## src/rtl/cpu_defs.sv

```systemverilog
// cpu_defs: shared CPU constants and the instruction-memory legal-range check.
package cpu_defs;
    localparam logic [31:0] RESET_PC_DEF = 32'h0000_3000;
    localparam int          IM_WORDS_DEF = 4096;
    localparam logic [31:0] NOP_INSTR    = 32'h0000_0000;

    // Word-aligned and inside [base, base + 4*words); computed in 33 bits so the top bound cannot wrap.
    function automatic logic pc_legal(input logic [31:0] pc, input logic [31:0] base, input int words);
        logic [32:0] limit;
        limit = {1'b0, base} + (33'(words) << 2);
        return (pc[1:0] == 2'b00) && (pc >= base) && ({1'b0, pc} < limit);
    endfunction
endpackage

```

## src/rtl/if_id_reg.sv

```systemverilog
// if_id_reg: IF/ID pipeline register; flush beats stall beats capture, async active-low reset.
module if_id_reg
    import cpu_defs::*;
#(
    parameter logic [31:0] RESET_PC = RESET_PC_DEF
) (
    input  logic        clk,
    input  logic        reset,
    input  logic        stall,
    input  logic        flush,
    input  logic [31:0] instr_in,
    input  logic [31:0] pc_in,
    input  logic        fault_in,
    output logic [31:0] instr_d,
    output logic [31:0] pc_d,
    output logic [31:0] pc8_d,
    output logic        fault_d
);
    // A flush leaves pc_d/pc8_d alone so the bubble still carries the last real PC.
    always_ff @(posedge clk or negedge reset) begin
        if (!reset) begin
            instr_d <= NOP_INSTR;
            pc_d    <= RESET_PC;
            pc8_d   <= RESET_PC + 32'd8;
            fault_d <= 1'b0;
        end else if (flush) begin
            instr_d <= NOP_INSTR;
            fault_d <= 1'b0;
        end else if (!stall) begin
            instr_d <= instr_in;
            pc_d    <= pc_in;
            pc8_d   <= pc_in + 32'd8;
            fault_d <= fault_in;
        end
    end
endmodule

```

## src/rtl/if_fetch_unit.sv

```systemverilog
// if_fetch_unit: MIPS fetch stage; PC register, next-PC select, fetch fault check and IF/ID capture.
module if_fetch_unit
    import cpu_defs::*;
#(
    parameter logic [31:0] RESET_PC = RESET_PC_DEF,
    parameter int          IM_WORDS = IM_WORDS_DEF
) (
    input  logic        clk,
    input  logic        reset,
    input  logic        stall,
    input  logic        flush,
    input  logic        redirect_en,
    input  logic [31:0] redirect_pc,
    input  logic [31:0] instr_f,
    output logic [31:0] pc_f,
    output logic [31:0] instr_d,
    output logic [31:0] pc_d,
    output logic [31:0] pc8_d,
    output logic        fault_d
);
    logic [31:0] pc_next;
    logic        fault_f;

    assign fault_f = !pc_legal(pc_f, RESET_PC, IM_WORDS);

    // Redirect during stall is dropped; decode re-asserts it once it is released.
    always_comb pc_next = stall ? pc_f : redirect_en ? redirect_pc : pc_f + 32'd4;

    always_ff @(posedge clk or negedge reset) begin
        if (!reset) pc_f <= RESET_PC;
        else        pc_f <= pc_next;
    end

    if_id_reg #(.RESET_PC(RESET_PC)) u_if_id (
        .clk      (clk),
        .reset    (reset),
        .stall    (stall),
        .flush    (flush),
        .instr_in (fault_f ? NOP_INSTR : instr_f),
        .pc_in    (pc_f),
        .fault_in (fault_f),
        .instr_d  (instr_d),
        .pc_d     (pc_d),
        .pc8_d    (pc8_d),
        .fault_d  (fault_d)
    );
endmodule

```

## config.mk

```make
export PLATFORM = asap7
export DESIGN_NAME = if_fetch_unit
export DESIGN_NICKNAME = d
export VERILOG_FILES = /design/src/rtl/cpu_defs.sv /design/src/rtl/if_id_reg.sv /design/src/rtl/if_fetch_unit.sv
export SDC_FILE = /design/constraint.sdc
export NUM_CORES = 1
export LEC_CHECK = 0
export CAP_MARGIN = 20
export CORE_MARGIN = 2
export CORE_UTILIZATION = 44
export CORNER = TC
export DETAILED_ROUTE_END_ITERATION = 16
export DONT_BUFFER_PORTS = 1
export HOLD_SLACK_MARGIN = 12.0
export SYNTH_ARGS = -nofsm -noshare
export SYNTH_HDL_FRONTEND = slang
export SYNTH_HIERARCHICAL = 1
export SYNTH_MINIMUM_KEEP_SIZE = 0
export SYNTH_SLANG_ARGS = --single-unit
```

## constraint.sdc

```tcl
# times in ps, capacitances in fF
create_clock -name clk -period 703 [get_ports clk]
set_clock_uncertainty 15 [all_clocks]
set_input_delay 105.45 -clock clk [delete_from_list [all_inputs] [get_ports clk]]
set_output_delay 105.45 -clock clk [all_outputs]
set_load 1 [all_outputs]
```

==> results of run 1 <==
cells in the final DEF, fill, tap and decap left out, drive strengths merged, types with 2 or more instances in the layout:
cell type | synthesis | layout
AND3 | 35 | 35
AND5 | 13 | 13
AOI22 | 3 | 3
INV | 165 | 176
OR5 | 4 | 4
AOI211 | 19 | 19
NAND2 | 50 | 50
AO31 | 2 | 2
OAI22 | 3 | 3
BUF | 58 | 31
DFFASRHQN | 126 | 126
OA22 | 11 | 11
OR4 | 28 | 28
AND4 | 22 | 22
OR3 | 19 | 19
OR2 | 7 | 7
OA31 | 2 | 2
AOI21 | 10 | 10
AO32 | 2 | 2
NOR2 | 49 | 49
AO22 | 6 | 6
NAND3 | 6 | 6
OA21 | 65 | 65
OA211 | 9 | 9
AND2 | 73 | 73
AO221 | 2 | 2
AO21 | 47 | 47
XOR2 | 9 | 9
TIEHI | 2 | 126
OAI21 | 12 | 12
layer usage:
metal	share of wire, %	wire length (um)
M5	6.1	177
M6	0	0
M4	14	421
M7	0	0
M2	37	1090
M3	42	1230
synthesized netlist by cell type:
cell and n:
INVx1 165, DFFASRHQNx1 126, AND2x2 72, OA21x2 65
BUFx2 50, NAND2x1 50, NOR2x1 49, AO21x1 47
AND3x1 35, OR4x1 28, AOI211x1 19, OR3x1 19
AND4x1 14, OAI21x1 12, AND5x1 11, OA22x2 11
AOI21x1 10, OA211x2 9, AND4x2 8, OR2x2 7
AO22x1 6, NAND3x1 6, XOR2x2 6, BUFx3 5
OR5x1 4, AOI22x1 3, OAI22x1 3, XOR2x1 3
AND5x2 2, AO221x1 2, AO31x2 2, AO32x1 2
BUFx6f 2, OA31x2 2, TIEHIx1 2, AND2x4 1
AO211x2 1, AOI221x1 1, BUFx5 1, NOR3x1 1
OA222x2 1, XNOR2x2 1
power by group:
group | switching, uW | internal [uW]
sequential | 22.2 | 197
clock | 96.2 | 118
combinational | 77.9 | 46.6
total | 196 | 362
kinds of logic after synthesis:
| kind of cell | count (synthesis) | share of synthesized area, % |
|---|---|---|
| and+or+nand+nor | 307 | 25.7 |
| DFF | 126 | 42.2 |
| xor gates and xnor gates | 10 | 1.45 |
| other | 2 | 0.0772 |
| AOI/OAI and AO/OA | 196 | 20.3 |
| buffers and inverters | 223 | 10.3 |
per-stage QoR:
step / instances / hold WS, ps / utilization [%] / area [um2]
after floorplan: 988 / 40.0 / - / 119
after global placement: 1049 / 41.5 / 47.1 / 118
after detailed placement: 1049 / 42.7 / 47.1 / 118
after CTS: 1086 / 12.4 / 49.3 / 123
after global routing: 1089 / 16.0 / 49.4 / 124
final: 1089 / 19.8 / 49.4 / 124
state kept, by name, summed over array words and instances, names as in the netlist:
name and cells:
pc_f 32, u_if_id/instr_d 32, u_if_id/pc_d 32, u_if_id/pc8_d 29, u_if_id/fault_d 1
worst max-delay path, stage by stage (launching register included):
cell	delay [ps]
DFFASRHQNx1	75
OR5x1	101
OR4x1	98
OR4x1	51
OA211x2	36
final timing paths:
check | start | to | slack (ps) | depth (start not counted)
min in group asynchronous | reset | u_if_id/instr_d[29] | 24 | 2
min | redirect_pc[19] | pc_f[19] | 20 | 2
max reg2reg | pc_f[2] | pc_f[25] | 314 | 4
max in group asynchronous | reset | pc_f[13] | 501 | 2
max | pc_f[2] | pc_f[25] | 314 | 4
min reg2reg | u_if_id/pc_d[3] | u_if_id/pc_d[3] | 42 | 1
layout make-up:
type	count	area share [%]
tie cells	126	4.46
flip-flops and latches	126	38.6
well taps	116	2.74
repair buffers	11	0.767
clock buffers	20	3.07
multi-input cells	513	43.5
clock inverters	12	1.01
inverters	165	5.84
==> summary.txt, run 1 <==
Outcome
  • Status: finished clean

Global routing
  • Number of global-route vias before repair: 7065
  • M2 Track Usage GR: 18.7%
  • GR Overflow Total: 0
  • Routing usage on M3: 14.8%
  • Largest net degree at the start of global routing: 127
  • Global-route wire length before repair: 4.29 mm
  • GRT Total Usage: 8.48%
  • GR Util M4: 5.43%
  • Most Crowded Layer GR: M2

Clock network
  • Worst-skew pair later-pin latency: 84 ps
  • Longest Clk Path Bufs: 2
  • Post-CTS Hold Fix Bufs: 5
  • Worst-path clk slew: 15 ps
  • H-tree Lvls: 4
  • Postcts setup bufs: 0
  • Total CTS buffers: 17
  • Clock root cell: BUFx4
  • Clk sinks: 126
  • CTS tree: built

Power and ir drop
  • PD cells: 4520 mW/mm2
  • VDD IR max: 1.45 mV
  • P_leak: 0.0821 uW
  • Tot Pwr: 558 uW

STA
  • Endpoints failing hold: 0
  • Final Cycle Share: 55.4%
  • Crit path time final: 389 ps
  • Final Max Tran Viols: 0
  • Worst slew pin tran: 245 ps
  • Final setup fails: 0
  • Setup_tns: 0 ps
  • Final WS setup: 314 ps
  • Max Fclk: 2570 MHz
  • RSZ-0062 raised after global routing: false
  • Slew headroom: 23.3%

Floorplan
  • Core area: 250 um2
  • Die footprint: 402 um2
  • Chip height: 20.0 um
  • Initial cell density of the core: 45.3%
  • IO Pins: 198
  • Die Width: 20.0 um
  • # rows: 58

Synthesis
  • Area contributors post-synth: DFFASRHQNx1 42%, INVx1 6.4%, OA21x2 5.9%
  • Yosys warning count: 33
  • Count of different cell masters after synthesis: 42
  • Mapped cell area: 113 um2
  • Leading area contributor after synthesis: DFFASRHQNx1
  • Avg Cell Area, Syn: 0.131 um2
  • Area share of the largest cell type after synthesis: 42.2%
  • Mapped Cells: 864
  • Flops & latches, synth: 126
  • Post-synthesis sequential area ratio: 42.2%

Drt
  • Drt pass-1 iters: 4
  • DRC violations left: 0
  • Routed WL per cell: 2.68 um
  • Post-route antenna net violation count: 0
  • Vias/cell: 7.48
  • Total Wirelength: 2.92 mm
  • Vias: 8146
  • DR iter-0 viols: 165

Placed design
  • IO buf count: 0
  • GPL Wtd Cong: 0.562
  • Pre-CTS setup slack: 315 ps
  • Dpl hpwl: 2.07 mm

Setup path
  • CP Launch Type: register
  • Critical Path End Type: register
  • Kind of critical path: reg2reg
  • CP required: 763 ps
  • Crit Path Max Fanout: 16
  • Arr. time, crit path: 449 ps

Layout
  • Area delta synth->final: 9.10%
  • Antenna Cells: 0
  • Fill cell count: 1389
  • Share of cells above drive strength 1: 23.7%
  • Reg area: 47.8 um2
  • Multi-input logic area: 53.8 um2
  • Nets: 1029

Job
  • MaxCap Viol Count: 0

Min path
  • Hold WC Path Type: in2reg
Power figures use the tool's default switching activity.
==> run 2: changes to the inputs <==
Clock period 703 ps to 340 ps, I/O delays scaled along.
==> run 2 against run 1 <==
Net effect: register-to-register slack lost 310 ps; via count grew 13%; clock power grew 110%; critical path depth grew 5; critical path type unchanged; worst hold slack lost 4.1 ps; sequential power grew 100%; global-route usage grew 1.0 points; routed wire length grew 11%; critical endpoint is now u_if_id/instr_d[18].
==> summary.txt, run 2 (synthesis results as in run 1) <==
Outcome
  • Status: finished clean (unchanged)

Clock network
  • Longest Clk Path Bufs: 2 (unchanged)
  • Clk sinks: 126 (unchanged)
  • Clock root cell: BUFx4 (unchanged)
  • Worst-path clk slew: 16 ps (was 15 ps)
  • H-tree Lvls: 4 (unchanged)
  • CTS tree: built (unchanged)
  • Postcts setup bufs: 0 (unchanged)
  • Worst-skew pair later-pin latency: 85 ps (was 84 ps)
  • Total CTS buffers: 17 (unchanged)

Placed design
  • IO buf count: 0 (unchanged)
  • Dpl hpwl: 2.23 mm (was 2.07 mm)
  • GPL Wtd Cong: 0.576 (was 0.562)

Setup path
  • Crit Path Max Fanout: 33 (was 16)
  • Arr. time, crit path: 382 ps (was 449 ps)
  • CP required: 385 ps (was 763 ps)
  • Critical Path End Type: register (unchanged)
  • Kind of critical path: reg2reg (unchanged)
  • CP Launch Type: register (unchanged)

Global routing
  • GR Overflow Total: 0 (unchanged)
  • Number of global-route vias before repair: 8397 (was 7065)
  • GRT Total Usage: 9.49% (was 8.48%)
  • Global-route wire length before repair: 4.85 mm (was 4.29 mm)
  • Largest net degree at the start of global routing: 117 (was 127)

STA
  • Crit path time final: 337 ps (was 389 ps)
  • Max Fclk: 2970 MHz (was 2570 MHz)
  • Setup_tns: 0 ps (unchanged)
  • Final setup fails: 0 (unchanged)
  • Min Hold Slack: 15.7 ps (was 19.8 ps)
  • Worst slew pin tran: 226 ps (was 245 ps)
  • Slew headroom: 29.2% (was 23.3%)
  • Final Max Tran Viols: 0 (unchanged)
  • Endpoints failing hold: 0 (unchanged)
  • RSZ-0062 raised after global routing: true (was false)
  • Final Cycle Share: 99.2% (was 55.4%)

Drt
  • DR iter-0 viols: 245 (was 165)
  • Vias: 9198 (was 8146)
  • Drt pass-1 iters: 4 (unchanged)
  • Vias/cell: 7.09 (was 7.48)
  • Routed WL per cell: 2.49 um (was 2.68 um)
  • DRC violations left: 0 (unchanged)
  • M4 wire length: 413 um (was 421 um)
  • Total Wirelength: 3.23 mm (was 2.92 mm)
  • Routed length on M3: 1.53 mm (was 1.23 mm)
  • Post-route antenna net violation count: 0 (unchanged)
  • WL M2: 1.16 mm (was 1.09 mm)

Layout
  • Post-layout util: 56.2% (was 49.4%)
  • Nets: 1238 (was 1029)
  • Antenna Cells: 0 (unchanged)
  • Area delta synth->final: 24.1% (was 9.10%)
  • Top Registers: pc_f: 32 flops, u_if_id/instr_d: 32 flops, u_if_id/pc_d: 32 flops (unchanged)
  • Share of cells above drive strength 1: 37.3% (was 23.7%)
  • Fill cell count: 1439 (was 1389)
  • Most common cell after layout, fill and taps aside: BUFx2 (was INVx1)
  • Most frequent cells in the layout: 167 x BUFx2, 165 x INVx1, 126 x DFFASRHQNx1, 126 x TIEHIx1, 71 x AND2x2 (was 165 x INVx1, 126 x DFFASRHQNx1, 126 x TIEHIx1)

Floorplan
  • IO Pins: 198 (unchanged)
  • Initial cell density of the core: 45.3% (unchanged)
  • # rows: 58 (unchanged)
  • Chip height: 20.0 um (unchanged)
  • Die footprint: 402 um2 (unchanged)
  • Core area: 250 um2 (unchanged)
  • Die Width: 20.0 um (unchanged)

Min path
  • Hold WC Path Type: in2reg (unchanged)

Power and ir drop
  • PD cells: 8890 mW/mm2 (was 4520 mW/mm2)
  • P_leak: 0.103 uW (was 0.0821 uW)
  • VDD IR max: 3.23 mV (was 1.45 mV)

Job
  • MaxCap Viol Count: 0 (unchanged)
## run 2: cell types whose count changed in the layout (fill, tap and decap cells not counted), moves of 2 or more
cell,delta
INVx4,+2
INVx3,-4
INVx6,+2
BUFx2,+159
BUFx3,+43
BUFx6f,+4
## run 2: worst max-delay path: stages (launching register included)
cell and delay (ps):
DFFASRHQNx1 69, AND4x1 36, AND5x1 42, OA211x2 33
BUFx12f 21, AND2x2 27, BUFx2 17, INVx1 7
OA21x2 24, NOR2x1 10
## run 2: path summary, 6_finish.rpt
check / startpoint / to / slack [ps] / cells past startpoint
worst max-delay path: pc_f[1] / u_if_id/instr_d[18] / 3 / 9
worst min-delay path: redirect_pc[12] / pc_f[12] / 16 / 4
worst max register to register: pc_f[1] / u_if_id/instr_d[18] / 3 / 9
worst min register to register: u_if_id/pc_d[3] / u_if_id/pc_d[3] / 42 / 1
max in group asynchronous: reset / u_if_id/pc8_d[6] / 200 / 5
min in group asynchronous: reset / u_if_id/instr_d[24] / 29 / 5
## run 2: through the flow
stage                     instances  cell area [um2]  worst slack (ps)  total power [uW]
after floorplan                 988              119              22.5               682
after global placement         1097              122              28.4               738
after detailed placement       1097              122              28.6               740
after CTS                      1297              140              5.04              1260
after global routing           1298              141             -3.36              1290
final                          1298              141              2.86              1250
## run 2: cell type report
type                    instances  area (um2)  area share (%)
tie cells                     126        5.51            3.92
clock inverters                13        1.72            1.22
multi-input cells             513        53.9            38.3
flip-flops and latches        126        47.8            34.0
clock buffers                  19        3.65            2.59
well taps                     116        3.38            2.41
repair buffers                220        17.5            12.4
inverters                     165        7.22            5.13
## run 2: power by group
group	leakage (uW)	total [uW]	internal [uW]	switching, uW
sequential	0.0212	445	407	37.5
combinational	0.0751	348	151	197
clock	0.00700	458	243	215
total	0.103	1250	801	449
## run 2: per-layer routing
metal	track usage, %	part of all wire (%)
M3	18.7	47
M7	0	0
M2	20.9	36
M5	2.41	4.0
M6	0	0
M4	4.47	13
## run 2: what timing repair did
item,CTS,global route
setup endpoints to repair,0,42
hold buffers,168,1
hold endpoints to repair,197,1
==> run 3: changes to the inputs <==
Settings changed: REMOVE_ABC_BUFFERS set to 1.
==> run 3 against run 2 <==
Net effect: critical endpoint is now pc_f[18]; cell count up 0.62%; largest cell class unchanged; final area about the same; sequential power down 0.9%; sequential share of layout area about the same; worst setup slack better by 4.6 ps; die area unchanged; power down 0.97%; register-to-register slack better by 5 ps; worst hold slack worse by 0.19 ps.
==> summary.txt, run 3 (synthesis results as in run 1) <==
Outcome
  • Status: finished clean (unchanged)

Drt
  • Post-route antenna net violation count: 0 (unchanged)
  • DR iter-0 viols: 193 (was 245)
  • Vias: 9160 (was 9198)
  • M4 wire length: 382 um (was 413 um)
  • Total Wirelength: 3.07 mm (was 3.23 mm)
  • WL M2: 1.13 mm (was 1.16 mm)
  • Routed WL per cell: 2.35 um (was 2.49 um)
  • Routed length on M3: 1.45 mm (was 1.53 mm)
  • Drt pass-1 iters: 4 (unchanged)
  • Vias/cell: 7.01 (was 7.09)
  • DRC violations left: 0 (unchanged)

Clock network
  • Worst-skew pair later-pin latency: 85 ps (about the same)
  • Worst-path clk slew: 16 ps (about the same)
  • Clk sinks: 126 (unchanged)
  • CTS tree: built (unchanged)
  • Clock root cell: BUFx4 (unchanged)
  • Total CTS buffers: 17 (unchanged)
  • H-tree Lvls: 4 (unchanged)
  • Longest Clk Path Bufs: 2 (unchanged)

Floorplan
  • Core area: 250 um2 (unchanged)
  • Initial cell density of the core: 45.3% (unchanged)
  • IO Pins: 198 (unchanged)
  • Chip height: 20.0 um (unchanged)
  • # rows: 58 (unchanged)
  • Die footprint: 402 um2 (unchanged)
  • Die Width: 20.0 um (unchanged)

Setup path
  • Crit Path Max Fanout: 15 (was 33)
  • CP Launch Type: register (unchanged)
  • Critical Path End Type: register (unchanged)
  • Critical-path top delay cell: DFFASRHQNx1 (unchanged)
  • Kind of critical path: reg2reg (unchanged)
  • Crit path cell chain: OR5x1 -> BUFx3 -> OR4x1 -> NAND3x1 -> AND3x1 -> BUFx2 (was AND4x1 -> AND5x1 -> OA211x2 -> BUFx12f -> AND2x2 -> BUFx2 -> INVx1 -> OA21x2 -> NOR2x1)
  • WP buf/inv: 2 (was 3)
  • Crit-path leading delay family: simple AND/OR/NAND/NOR gates (unchanged)
  • CP required: 389 ps (was 385 ps)
  • Arr. time, crit path: 382 ps (about the same)
  • Crit path largest cell delay: 75 ps (was 69 ps)

Layout
  • Most common cell after layout, fill and taps aside: BUFx2 (unchanged)
  • Multi-input logic area: 53.8 um2 (was 53.9 um2)
  • Top Registers: pc_f: 32 flops, u_if_id/instr_d: 32 flops, u_if_id/pc_d: 32 flops (unchanged)
  • Area delta synth->final: 24.2% (was 24.1%)
  • Reg area: 47.8 um2 (unchanged)
  • Post-layout util: 56.2% (about the same)
  • Nets: 1246 (was 1238)
  • Fill cell count: 1417 (was 1439)
  • Antenna Cells: 0 (unchanged)
  • Share of cells above drive strength 1: 37.9% (was 37.3%)
  • Post-route cell area: 141 um2 (about the same)
  • Most frequent cells in the layout: 175 x BUFx2, 163 x INVx1, 126 x DFFASRHQNx1, 126 x TIEHIx1, 72 x AND2x2 (was 167 x BUFx2, 165 x INVx1, 126 x DFFASRHQNx1, 126 x TIEHIx1, 71 x AND2x2)
  • Final Non-Filler Cells: 1306 (was 1298)

Global routing
  • GR Overflow Total: 0 (unchanged)
  • M2 Track Usage GR: 19.6% (was 20.9%)
  • Number of global-route vias before repair: 8200 (was 8397)
  • GR Util M4: 4.34% (was 4.47%)
  • Routing usage on M3: 17.4% (was 18.7%)
  • Largest net degree at the start of global routing: 120 (was 117)
  • GRT Total Usage: 8.94% (was 9.49%)
  • Global-route wire length before repair: 4.59 mm (was 4.85 mm)
  • Most Crowded Layer GR: M2 (unchanged)

Placed design
  • Pre-CTS setup slack: 27.6 ps (was 28.6 ps)
  • Dpl hpwl: 2.09 mm (was 2.23 mm)
  • Placed Cells: 1095 (was 1097)
  • GPL Wtd Cong: 0.543 (was 0.576)
  • IO buf count: 0 (unchanged)
  • Placed Instance Area: 122 um2 (about the same)

STA
  • Endpoints failing hold: 0 (unchanged)
  • Slew headroom: 3.05% (was 29.2%)
  • RSZ-0062 raised after global routing: false (was true)
  • Final WS setup: 7.44 ps (was 2.86 ps)
  • Crit path time final: 333 ps (was 337 ps)
  • Worst slew pin tran: 310 ps (was 226 ps)
  • Final Max Tran Viols: 0 (unchanged)
  • Max Fclk: 3010 MHz (was 2970 MHz)
  • Final Cycle Share: 97.8% (was 99.2%)
  • Min Hold Slack: 15.5 ps (was 15.7 ps)
  • Final setup fails: 0 (unchanged)

Power and ir drop
  • VDD IR max: 3.41 mV (was 3.23 mV)
  • P_leak: 0.104 uW (was 0.103 uW)
  • PD cells: 8800 mW/mm2 (was 8890 mW/mm2)

Job
  • MaxCap Viol Count: 0 (unchanged)

Min path
  • Hold WC Path Type: in2reg (unchanged)
==> run 3: final timing paths <==
kind | startpoint | to | slack, ps | cells past startpoint
min in group asynchronous | reset | u_if_id/instr_d[5] | 27 | 6
min | redirect_pc[19] | pc_f[19] | 16 | 5
min reg2reg | u_if_id/pc_d[3] | u_if_id/pc_d[3] | 42 | 1
max in group asynchronous | reset | u_if_id/pc_d[14] | 164 | 6
max reg2reg | pc_f[3] | pc_f[18] | 7 | 6
max | pc_f[3] | pc_f[18] | 7 | 6
==> run 3: area by class of cell <==
| type | instances | area share [%] |
|---|---|---|
| Tap cell | 116 | 2.40 |
| Clock inverter | 12 | 0.746 |
| Clock buffer | 20 | 2.71 |
| Sequential cell | 126 | 33.9 |
| Timing Repair Buffer | 228 | 12.9 |
| Inverter | 165 | 5.15 |
| Multi-Input combinational cell | 513 | 38.2 |
| Tie cell | 126 | 3.92 |
==> run 3: per-layer routing <==
metal  share of wire [%]  up-vias
M4                    12      125
M3                    47      591
M5                   3.6        0
M1                     -     3351
M2                    37     5093
M6                     0        0
M7                     0        -
==> run 3: power by group <==
| part | total [uW] | switching (uW) | internal (uW) |
|---|---|---|---|
| Sequential | 441 | 33.7 | 408 |
| Combinational | 349 | 195 | 153 |
| Clock | 448 | 201 | 247 |
==> run 3: stage by stage <==
step | TNS, ps | power, uW
finish | 0 | 1240
global placement | 0 | 731
detailed placement | 0 | 733
global route | 0 | 1280
CTS | 0 | 1240
floorplan | -65.8 | 659
==> run 3: what timing repair did <==
action                     CTS  global route
setup endpoints to repair    0            33
setup buffers                0             2
hold buffers               175             2
hold endpoints to repair   196             2
==> run 3: worst min-delay path: stages <==
cell and delay, ps:
BUFx2 17, OAI22x1 10, BUFx2 18, AOI211x1 14, BUFx2 18
